==> src/rtl/mult_seq_ctrl.sv <==
// mult_seq_ctrl: sequential unsigned add-shift multiplier (WIDTH x WIDTH -> 2*WIDTH).
// Each clock in RUN performs one partial-product step. The counter CT tracks the iterations.
//
// Ports:
//   CK     in   clock, rising edge
//   RSTN   in   asynchronous active-low reset
//   START  in   start request, sampled only in IDLE
//   AX     in   multiplicand, captured on an accepted START
//   MR     in   multiplier, captured on an accepted START
//   READY  out  high in IDLE only
//   BUSY   out  high in RUN only
//   DONE   out  one-cycle pulse; P is valid from this cycle on
//   P      out  product, held until the next DONE
//   CT     out  iteration counter, 0..WIDTH-1
//
// Optional feature macro: MULT_ZERO_SKIP_EN. When it is defined, a zero operand skips RUN
// and goes straight to DONE with P=0.

module mult_seq_ctrl #(
  parameter int unsigned WIDTH = 4,
  localparam int unsigned CTW  = $clog2(WIDTH)
) (
  input  logic               CK,
  input  logic               RSTN,
  input  logic               START,
  input  logic [WIDTH-1:0]   AX,
  input  logic [WIDTH-1:0]   MR,
  output logic               READY,
  output logic               BUSY,
  output logic               DONE,
  output logic [2*WIDTH-1:0] P,
  output logic [CTW-1:0]     CT
);

  typedef enum logic [1:0] {StIdle, StRun, StDone} state_e;

  state_e               state_q;
  logic [WIDTH-1:0]     axr_q;   // captured multiplicand
  logic [WIDTH-1:0]     acc_q;   // accumulator (high half)
  logic [WIDTH-1:0]     mq_q;    // multiplier / low half of the product
  logic [CTW-1:0]       ct_q;
  logic [2*WIDTH-1:0]   p_q;
  logic                 ready_q;
  logic                 busy_q;
  logic                 done_q;

  // The partial sum is one bit wider than the operands, so the adder carry is kept.
  logic [WIDTH:0] sum;
  assign sum = {1'b0, acc_q} + (mq_q[0] ? {1'b0, axr_q} : '0);

  always_ff @(posedge CK or negedge RSTN) begin
    if (!RSTN) begin
      state_q <= StIdle;
      axr_q   <= '0;
      acc_q   <= '0;
      mq_q    <= '0;
      ct_q    <= '0;
      p_q     <= '0;
      ready_q <= 1'b1;
      busy_q  <= 1'b0;
      done_q  <= 1'b0;
    end else begin
      unique case (state_q)
        StIdle: begin
          if (START) begin
            axr_q <= AX;
            mq_q  <= MR;
            acc_q <= '0;
            ct_q  <= '0;
`ifdef MULT_ZERO_SKIP_EN
            if (AX == '0 || MR == '0) begin
              state_q <= StDone;
              p_q     <= '0;
              ready_q <= 1'b0;
              done_q  <= 1'b1;
            end else begin
              state_q <= StRun;
              ready_q <= 1'b0;
              busy_q  <= 1'b1;
            end
`else
            state_q <= StRun;
            ready_q <= 1'b0;
            busy_q  <= 1'b1;
`endif
          end
        end
        StRun: begin
          // {A,Q} <= {c,s,Q[WIDTH-1:1]}, so 2*WIDTH+1 bits are shifted right by one.
          acc_q <= sum[WIDTH:1];
          mq_q  <= {sum[0], mq_q[WIDTH-1:1]};
          if (ct_q == CTW'(WIDTH - 1)) begin
            state_q <= StDone;
            p_q     <= {sum, mq_q[WIDTH-1:1]};
            busy_q  <= 1'b0;
            done_q  <= 1'b1;
          end else begin
            ct_q <= ct_q + CTW'(1);
          end
        end
        StDone: begin
          state_q <= StIdle;
          ct_q    <= '0;
          done_q  <= 1'b0;
          ready_q <= 1'b1;
        end
        default: begin
          state_q <= StIdle;
          ready_q <= 1'b1;
          busy_q  <= 1'b0;
          done_q  <= 1'b0;
        end
      endcase
    end
  end

  assign READY = ready_q;
  assign BUSY  = busy_q;
  assign DONE  = done_q;
  assign P     = p_q;
  assign CT    = ct_q;

endmodule
==> config.mk <==
export PLATFORM = asap7
export DESIGN_NAME = mult_seq_ctrl
export DESIGN_NICKNAME = d
export VERILOG_FILES = /design/src/rtl/mult_seq_ctrl.sv
export SDC_FILE = /design/constraint.sdc
export NUM_CORES = 1
export LEC_CHECK = 0
export ABC_AREA = 1
export BUFFER_PORTS_ARGS = -buffer_cell BUFx2_ASAP7_75t_R
export CORE_MARGIN = 0.75
export CORE_UTILIZATION = 51
export CORNER = TC
export CTS_BUF_LIST = BUFx16f_ASAP7_75t_R
export DETAILED_ROUTE_END_ITERATION = 12
export PLACE_DENSITY = 0.8
export SYNTH_ARGS = -nofsm -noshare
export SYNTH_HDL_FRONTEND = slang
export SYNTH_SLANG_ARGS = --single-unit
==> constraint.sdc <==
# times in ps, capacitances in fF
create_clock -name CK -period 240 [get_ports CK]
set_clock_uncertainty 10 [all_clocks]
set_input_delay 24 -clock CK [delete_from_list [all_inputs] [get_ports CK]]
set_output_delay 24 -clock CK [all_outputs]
set_load 0.5 [all_outputs]
==> metrics.md, run 1 <==
| Metric | Value |
|---|---|
| Worst-path clk slew | about 12 ps |
| Number of I/O port buffers | 23 |
| Endpoints failing setup | 0 |
| All-Layer GR Usage | 7.807% |
| Ant diodes | 0 |
| Commonest cells after routing, fill and taps aside | 30 x BUFx2, 27 x DFFASRHQNx1, 27 x TIEHIx1 |
| Row count | 23 |
| Max rail drop VDD | roughly 0.0098 V |
| Max clock buf depth | 2 |
| #FFs+latches synth | 27 |
| P per Cell Area | about 30000 nW/um^2 |
| Vias after detailed routing | approximately 1400 |
| Number of fill cells | roughly 210 |
| Max H-tree Level | 1 |
| Crit share post-route | a little over nine tenths |
| M3 Wirelength | approximately 190 um |
| CTS tree | done |
| Clock network fraction of design power | 16.6% |
| DIE AREA | between 60 and 70 sq um |
| Pin count of the biggest net entering global routing | 19 |
| Run status | finished, final reports clean |
| Nets@finish | 217 |
| Worst Tran Pin Value | roughly 93 ps |
| WP data arrival | 241 ps |
| DIE WIDTH | approximately 7.9 um |
| Post-Layout Cell Count | 250 |
| Crit-path most repeated cell | OAI21x1 |
| Internal | 0.0005006 W |
| CTS buffer count | 3 |
| Post-synth design cell area | 20.89 sq um |
| Final Util | slightly below 70% |
| Seq pwr share | around a third |
| DP HPWL | approximately 280 um |
| Routability Congestion | approximately 0.51 |
| Fmax | around 4300 MHz |
| DRT Pass-1 Iters | 3 |
| Area grow syn2layout | 28.33% |
| Sink Count | 27 |
| Unique masters post-synth | 30 |
| Critical Path End Type | register |
| Cells after synthesis | 138 |
| Setup crit start kind | register |
| Drt wl/cell | between 1 and 1.5 um |
| Routed Antenna Nets | 0 |
| Net Sw Frac | 37.79% |
| Fin. max-slew vios | 0 |
| DRC violations left | 0 |
| Hold WC Path Type | in2async |
| Worst path slowest cell | DFFASRHQNx1 |
| Setup WS pre-CTS | -12.76 ps |
| Critical path's top delay family | simple AND/OR/NAND/NOR gates |
| Warnings from Yosys | 1 |
| NetSw | about 0.00030 W |
| DP Cell Count | about 240 |
| Buf+Inv Stages, Crit Path | 1 |
| Pleak | 17.66 nW |
| Root buf cell | BUFx16f |
| Register area share after synthesis | between 40% and 50% |
| Slew headroom | between 70% and 80% |
| Global-route wire length before repair | around 600 um |
| CP Data Required Time | 248 ps |
| Fin. Hold Viols | 0 |
| Total core area | approximately 40 sq um |
| M2 wire length | around 120 um |
| Clk Latency, worst-skew pair | about 37 ps |
| Most common cell after layout, fill and taps aside | BUFx2 |
| WL M4 | 24 um |
| CP max stage delay | 60 ps |
| Final worst slack | ~7.6 ps |
| Layout cell share with drive strength beyond 1 | between 20 and 30% |
| Initial Utilization | about 53% |
| Clock period minus worst slack | between 200 and 250 ps |
| Max Cap Violations | 0 |
| Crit path kind | reg2reg |
| Total power | around 0.00080 W |
| Worst-path maximum fanout | 4 |
| Initial DRC Count | 22 |
| Routed WL | 353 um |
| Grt ovf | 0 |
| CP cell instances | BUFx6f -> OR2x6 -> FAx1 -> AND3x1 -> OAI21x1 -> OAI21x1 |
| Number of global-route vias before repair | between 1000 and 1500 |
| Ports | 24 |
| Comb pwr share | around half |
| DIE HEIGHT | slightly below 8 um |
| Syn avg cell area | ~0.15 sq um |
| DR vias/cell | 5.456 |
-- flip-flops by register name (all words and copies together), names as in the netlist --
signal,cells
mq_q,4
axr_q,4
BUSY,1
P,8
acc_q,4
DONE,1
CT,2
state_q,2
READY,1
-- power groups by stage --
stage	Sequential, W	Clock [W]	Combinational (W)
2_1_floorplan	0.000275	0	0.000324
3_3_place_gp	0.000278	0	0.000373
3_5_place_dp	0.000281	0	0.000378
4_1_cts	0.000279	0.000135	0.000387
5_1_grt	0.000280	0.000140	0.000419
6_report	0.000275	0.000133	0.000397
-- cell usage after synthesis --
cell / instances / share of area [%]
BUFx3: 2 / 0.84
OR3x2: 1 / 0.49
AND2x2: 1 / 0.42
OAI21x1: 8 / 4.5
INVx1: 23 / 4.8
BUFx6f: 1 / 0.70
NAND2x2: 1 / 0.70
NAND2x1: 6 / 2.5
AO22x2: 1 / 0.70
DFFASRHQNx1: 27 / 49
AOI211x1: 2 / 1.7
NOR3x1: 2 / 1.5
AND2x4: 1 / 0.70
OR3x1: 2 / 0.84
NOR2x2: 1 / 0.70
INVx3: 2 / 0.70
OA21x2: 4 / 2.0
AO32x1: 1 / 0.56
AND3x1: 3 / 1.3
TIEHIx1: 1 / 0.21
INVx2: 1 / 0.28
AOI22x1: 1 / 0.70
OR2x4: 1 / 0.56
FAx1: 1 / 0.98
BUFx12f: 3 / 3.8
AOI21x1: 5 / 2.8
AO21x1: 17 / 7.1
XOR2x1: 2 / 1.7
NOR2x1: 16 / 6.7
OAI22x1: 1 / 0.70
-- worst paths after layout --
check                               startpoint                    to  slack, ps  depth (start not counted)
setup / recovery           mq_q[0]$_DFFE_PN0P_  acc_q[3]$_DFFE_PN0P_          8                          6
hold / removal                            RSTN     READY$_DFFE_PN1P_        0.2                          3
setup reg to reg           mq_q[0]$_DFFE_PN0P_  acc_q[3]$_DFFE_PN0P_          8                          6
hold reg to reg              READY$_DFFE_PN1P_     READY$_DFFE_PN1P_         49                          1
max in group asynchronous                 RSTN      P[2]$_DFFE_PN0P_        170                          4
min in group CK                          MR[0]   mq_q[0]$_DFFE_PN0P_         15                          4
-- final cells by class --
class                   count  area (sq um)  share of cell area, %
clock buffers               3        0.9623                  3.589
clock inverters             1       0.04374                 0.1631
inverters                  26         1.210                  4.513
multi-input cells          78         8.486                  31.65
flip-flops and latches     27         10.24                  38.17
well taps                  46         1.341                  5.003
tie cells                  27         1.181                  4.405
repair buffers             42         3.353                  12.51
-- per-layer routing --
layer  track usage (%)  part of all wire, %  vias up
M5               2.855                  4.2        0
M2               16.21                   34      749
M7                   0                    0        -
M3               17.06                   54       62
M1                   -                    -      534
M4               1.946                  6.8       19
M6                   0                    0        0
-- worst min-delay path, stage by stage --
cell and delay (ps):
BUFx2 13, BUFx2 16, BUFx2 20
-- cells by family after synthesis --
family	after synthesis	synth area share, %
fa+ha+maj	1	0.9770
compound gates	40	20.66
other cells	1	0.2094
xor+xnor	2	1.675
flops	27	48.99
simple gates	35	16.40
buf+inv	32	11.10
-- metrics by stage --
stage	TNS, ps	cell area [sq um]	hold WS (ps)
floorplan	-20.57	22.19	-12.67
global placement	-32.96	25.00	21.09
detailed placement	-57.84	25.00	22.08
CTS	0	26.67	0.5154
global route	-3.514	26.81	1.172
finish	0	26.81	0.1836
-- timing repair --
action / 4_1_cts / 5_1_grt
gates resized for setup: 1 / 0
gates cloned: 0 / 0
setup endpoints to repair: 6 / 7
setup buffers: 1 / 1
hold buffers: 7 / 0
hold endpoints to repair: 16 / 0
pin swaps: 3 / 0
(Power assumes the default switching activity.)
==> run 2: changes to the inputs <==
==> constraint.sdc (replaced) <==
# times in ps, capacitances in fF
create_clock -name CK -period 240 [get_ports CK]
set_clock_uncertainty 10 [all_clocks]
set_input_delay 36 -clock CK [delete_from_list [all_inputs] [get_ports CK]]
set_output_delay 36 -clock CK [all_outputs]
set_load 0.5 [all_outputs]
==> metrics.md, run 2 (synthesized netlist as in run 1, its figures left out) <==
| Metric | Value |
|---|---|
| Run status | finished, final reports clean |
| Drt wl/cell | 1.321 um |
| Worst r2r src | mq_q[0]$_DFFE_PN0P_ |
| Total core area | roughly 40 sq um |
| DR vias/cell | roughly 5.5 |
| Fin. max-slew vios | 0 |
| Worst-path maximum fanout | 4 |
| Max rail drop VDD | 0.01022 V |
| Routed WL | about 320 um |
| CTS buffer count | 3 |
| WL M4 | approximately 26 um |
| Vias after detailed routing | approximately 1300 |
| Max H-tree Level | 1 |
| Initial DRC Count | 10 |
| Setup WS pre-CTS | -14.91 ps |
| M3 Wirelength | about 170 um |
| Clk Latency, worst-skew pair | ~37 ps |
| DRC violations left | 0 |
| Ports | 24 |
| Row count | 23 |
| Number of I/O port buffers | 23 |
| Crit. Startpoint | mq_q[0]$_DFFE_PN0P_ |
| Fmax | 4263 MHz |
| Global-route wire length before repair | roughly 560 um |
| M2 wire length | about 110 um |
| Max Cap Violations | 0 |
| Worst R2R Setup Slack | approximately 5.5 ps |
| Crit path kind | reg2reg |
| # hold bufs at CTS | 0 |
| Commonest cells after routing, fill and taps aside | 27 x DFFASRHQNx1, 27 x TIEHIx1, 24 x INVx1 |
| Worst-path clk slew | between 10 and 15 ps |
| Largest register FFs | 8 |
| Crit share post-route | between 90 and 100% |
| Grt ovf | 0 |
| Worst Tran Pin Value | between 100 and 150 ps |
| DIE HEIGHT | 7.900 um |
| Fin. Hold Viols | 0 |
| WP data arrival | between 200 and 250 ps |
| Nets@finish | between 200 and 250 |
| Critical Path End Type | register |
| DIE AREA | 62.41 sq um |
| CTS tree | done |
| Worst R2R End | acc_q[3]$_DFFE_PN0P_ |
| Routability Congestion | between 0.5 and 0.6 |
| Sink Count | 27 |
| Setup crit start kind | register |
| DP Cell Count | roughly 240 |
| Pleak | ~17 nW |
| Routed Antenna Nets | 0 |
| Number of global-route vias before repair | 1358 |
| DIE WIDTH | 7.900 um |
| Slew headroom | between 60% and 70% |
| Endpoints failing setup | 0 |
| All-Layer GR Usage | between 7 and 8% |
| Pin count of the biggest net entering global routing | 28 |
| P per Cell Area | between 30000 and 40000 nW/um^2 |
| Post-Layout Cell Count | ~240 |
| Final worst slack | around 5.5 ps |
| Area grow syn2layout | 25.89% |
| Root buf cell | BUFx16f |
| DRT Pass-1 Iters | 2 |
| Clock period minus worst slack | 234.5 ps |
| Layout cell share with drive strength beyond 1 | between 20% and 30% |
| Setup TNS | 0 ps |
| CP Data Required Time | ~250 ps |
| Ant diodes | 0 |
| Initial Utilization | 52.80% |
| DP HPWL | roughly 260 um |
| Reg2Reg Depth | 6 |
| Total power | between 0.0007 and 0.0008 W |
| Hold WC Path Type | in2async |
| Max clock buf depth | 2 |
| RSZ-0062 raised after global routing | true |
==> run 2: cell type report <==
type	count	area (sq um)
fill	202	13.27
sequential	27	10.24
multi-input combinational	78	8.486
timing repair buffer	35	2.843
tap	46	1.341
inverter	26	1.210
tie	27	1.181
clock buffer	3	0.9623
clock inverter	1	0.04374
==> run 2: per-stage QoR <==
stage	area, sq um	utilization (%)	hold slack, ps
3_5_place_dp	24.92	62.97	49.12
5_1_grt	26.30	66.47	9.754
6_report	26.30	66.47	7.704
2_1_floorplan	22.19	-	-0.6676
3_3_place_gp	24.92	62.97	48.74
4_1_cts	26.21	66.25	8.206
==> run 2: repair_timing <==
| action | CTS | global route |
|---|---|---|
| setup buffers | 2 | 1 |
| pin swaps | 1 | 2 |
| endpoints found under the setup margin | 7 | 3 |
| gates resized for setup | 1 | 0 |
==> run 2: worst max-delay path by stage <==
stage / end / slack [ps] / cells past startpoint
finish: acc_q[3]$_DFFE_PN0P_ / 5 / 6
global placement: acc_q[3]$_DFFE_PN0P_ / -9 / 5
detailed placement: acc_q[3]$_DFFE_PN0P_ / -15 / 5
floorplan: acc_q[3]$_DFFE_PN0P_ / -12 / 7
CTS: acc_q[3]$_DFFE_PN0P_ / 7 / 6
global route: acc_q[1]$_DFFE_PN0P_ / -3 / 6
==> run 2: where the power goes <==
part | leakage (nW) | total (W) | switching [W] | internal, W
Combinational | 11.1 | 0.000392 | 0.000200 | 0.000192
Clock | 1.56 | 0.000133 | 0.0000455 | 0.0000875
Sequential | 4.62 | 0.000273 | 0.0000526 | 0.000221
Total | 17.3 | 0.000798 | 0.000298 | 0.000500
==> run 2: layer usage <==
metal  vias up  part of all wire (%)  global-route usage, %
M1         521                     -                      -
M2         718                    34                  14.92
M3          70                    53                  15.93
M4          19                   8.1                  2.363
M5           0                   5.0                  3.075
M6           0                     0                      0
M7           -                     0                      0
==> run 2: critical path: stages, from the launching register on <==
cell,delay [ps]
DFFASRHQNx1,59
BUFx6f,25
OR2x6,27
FAx1,29
AND3x1,34
OAI21x1,15
OAI21x1,16
==> run 3: changes to the inputs <==
Settings changed: CTS_BUF_LIST BUFx16f_ASAP7_75t_R to unset, PLACE_DENSITY 0.8 to unset, PLACE_DENSITY_LB_ADDON set to 0.05, RECOVER_POWER set to 100.
==> metrics.md, run 3 (synthesized netlist as in run 1, its figures left out) <==
| Metric | Value |
|---|---|
| Grt ovf | 0 |
| Ant diodes | 0 |
| DR vias/cell | about 5.4 |
| DIE AREA | 62.41 sq um |
| Sink Count | 27 |
| Buf+Inv Stages, Crit Path | 3 |
| Area of the multi-input gates | 8.471 sq um |
| CTS tree | done |
| CP max stage delay | ~67 ps |
| CTS buffer count | 3 |
| Max rail drop VDD | around 0.0079 V |
| Critical Path End Type | register |
| WP depth | 7 |
| Row count | 23 |
| DRC violations left | 0 |
| Setup TNS | 0 ps |
| Clk Latency, worst-skew pair | about 51 ps |
| Total power | about 0.00073 W |
| Clock period minus worst slack | ~240 ps |
| Fin. max-slew vios | 0 |
| Routed WL | between 300 and 400 um |
| Worst path slowest cell | DFFASRHQNx1 |
| Crit share post-route | 99.91% |
| Register area | between 10 and 15 sq um |
| Ports | 24 |
| Total core area | around 40 sq um |
| Routed Antenna Nets | 0 |
| DP Cell Count | around 240 |
| Fin. Hold Viols | 0 |
| WP data arrival | between 200 and 300 ps |
| Vias after detailed routing | 1358 |
| Fmax | 4170 MHz |
| Initial Utilization | roughly 53% |
| CP cell instances | BUFx6f -> NOR3x2 -> INVx2 -> FAx1 -> BUFx3 -> XOR2x1 -> OAI22x1 |
| Endpoints failing setup | 0 |
| Max H-tree Level | 1 |
| Worst Tran Pin Value | 123.0 ps |
| Setup crit start kind | register |
| DP HPWL | about 250 um |
| RSZ-0062 raised after global routing | true |
| Max clock buf depth | 2 |
| Post-Layout Cell Count | 250 |
| Run status | finished, final reports clean |
| CP Data Required Time | approximately 260 ps |
| Slew headroom | approximately three fifths |
| Worst-path clk slew | approximately 45 ps |
| Pleak | approximately 16 nW |
| Initial DRC Count | 30 |
| Most common cell after layout, fill and taps aside | BUFx2 |
| Number of fill cells | approximately 220 |
| Crit path kind | reg2reg |
| Number of I/O port buffers | 23 |
| Commonest cells after routing, fill and taps aside | 34 x BUFx2, 27 x DFFASRHQNx1, 27 x TIEHIx1 |
| Drt wl/cell | about 1.3 um |
| Max Cap Violations | 0 |
| Pin count of the biggest net entering global routing | 28 |
| Layout cell share with drive strength beyond 1 | a little under 30% |
| Hold Slack | 1.956 ps |
| All-Layer GR Usage | under 10% |
| Root buf cell | BUFx2 |
| Reg2Reg Depth | 7 |
| Number of global-route vias before repair | around 1400 |
| Global-route wire length before repair | approximately 590 um |
| DIE WIDTH | 7.900 um |
| P per Cell Area | 27870 nW/um^2 |
| Largest register FFs | 8 |
| DRT Pass-1 Iters | 2 |
| Worst-path maximum fanout | 4 |
| Area grow syn2layout | 25.26% |
| DIE HEIGHT | between 7 and 8 um |
| Critical path's top delay family | flip-flops |
| Hold WC Path Type | in2async |
| Routability Congestion | around 0.50 |
| Nets@finish | ~220 |
==> run 3: changes by cell type in the layout (fill, tap and decap cells not counted) <==
cell / change
AO22x2: -1
BUFx16f: -3
BUFx10: +1
BUFx3: -1
INVx3: -1
AO22x1: +1
BUFx2: +11
==> run 3: routing by layer <==
metal | global-route usage, % | wire [um] | share of wire (%)
M4 | 1.737 | 18 | 5.5
M2 | 15.60 | 119 | 37
M6 | 0 | 0 | 0
M7 | 0 | 0 | 0
M5 | 2.050 | 9 | 2.8
M3 | 17.12 | 178 | 55
==> run 3: worst paths after layout <==
path	slack (ps)	startpoint	end
setup / recovery	0.2	mq_q[0]$_DFFE_PN0P_	acc_q[1]$_DFFE_PN0P_
hold / removal	2	RSTN	acc_q[3]$_DFFE_PN0P_
setup reg to reg	0.2	mq_q[0]$_DFFE_PN0P_	acc_q[1]$_DFFE_PN0P_
hold reg to reg	47	READY$_DFFE_PN1P_	READY$_DFFE_PN1P_
max in group asynchronous	158	RSTN	READY$_DFFE_PN1P_
min in group CK	3	MR[0]	mq_q[0]$_DFFE_PN0P_
==> run 3: where the power goes <==
group | internal (W) | total (W) | switching, W | leakage [nW]
sequential | 0.000218 | 0.000269 | 0.0000515 | 4.62
combinational | 0.000190 | 0.000390 | 0.000200 | 11.3
clock | 0.0000305 | 0.0000703 | 0.0000398 | 0.512
total | 0.000439 | 0.000730 | 0.000291 | 16.5
==> run 3: stage by stage <==
step / worst slack (ps) / utilization [%] / instance area [sq um]
3_3_place_gp: -8.812 / 62.97 / 24.92
6_report: 0.2048 / 66.14 / 26.17
5_1_grt: -11.72 / 66.14 / 26.17
2_1_floorplan: -11.66 / - / 22.19
4_1_cts: -1.176 / 65.70 / 26.00
3_5_place_dp: -16.58 / 62.97 / 24.92
==> run 3: timing repair <==
item	in CTS	in global routing
pin swaps	1	3
hold buffers	5	3
hold endpoints to repair	30	3
setup endpoints to repair	8	7
resized for setup	1	0
setup buffers	2	0
==> run 3: layout make-up <==
| type | count | share of cell area [%] |
|---|---|---|
| Multi-Input combinational cell | 78 | 32.37 |
| Clock buffer | 4 | 1.616 |
| Inverter | 26 | 4.513 |
| Timing Repair Buffer | 42 | 12.76 |
| Tie cell | 27 | 4.513 |
| Sequential cell | 27 | 39.11 |
| Tap cell | 46 | 5.125 |
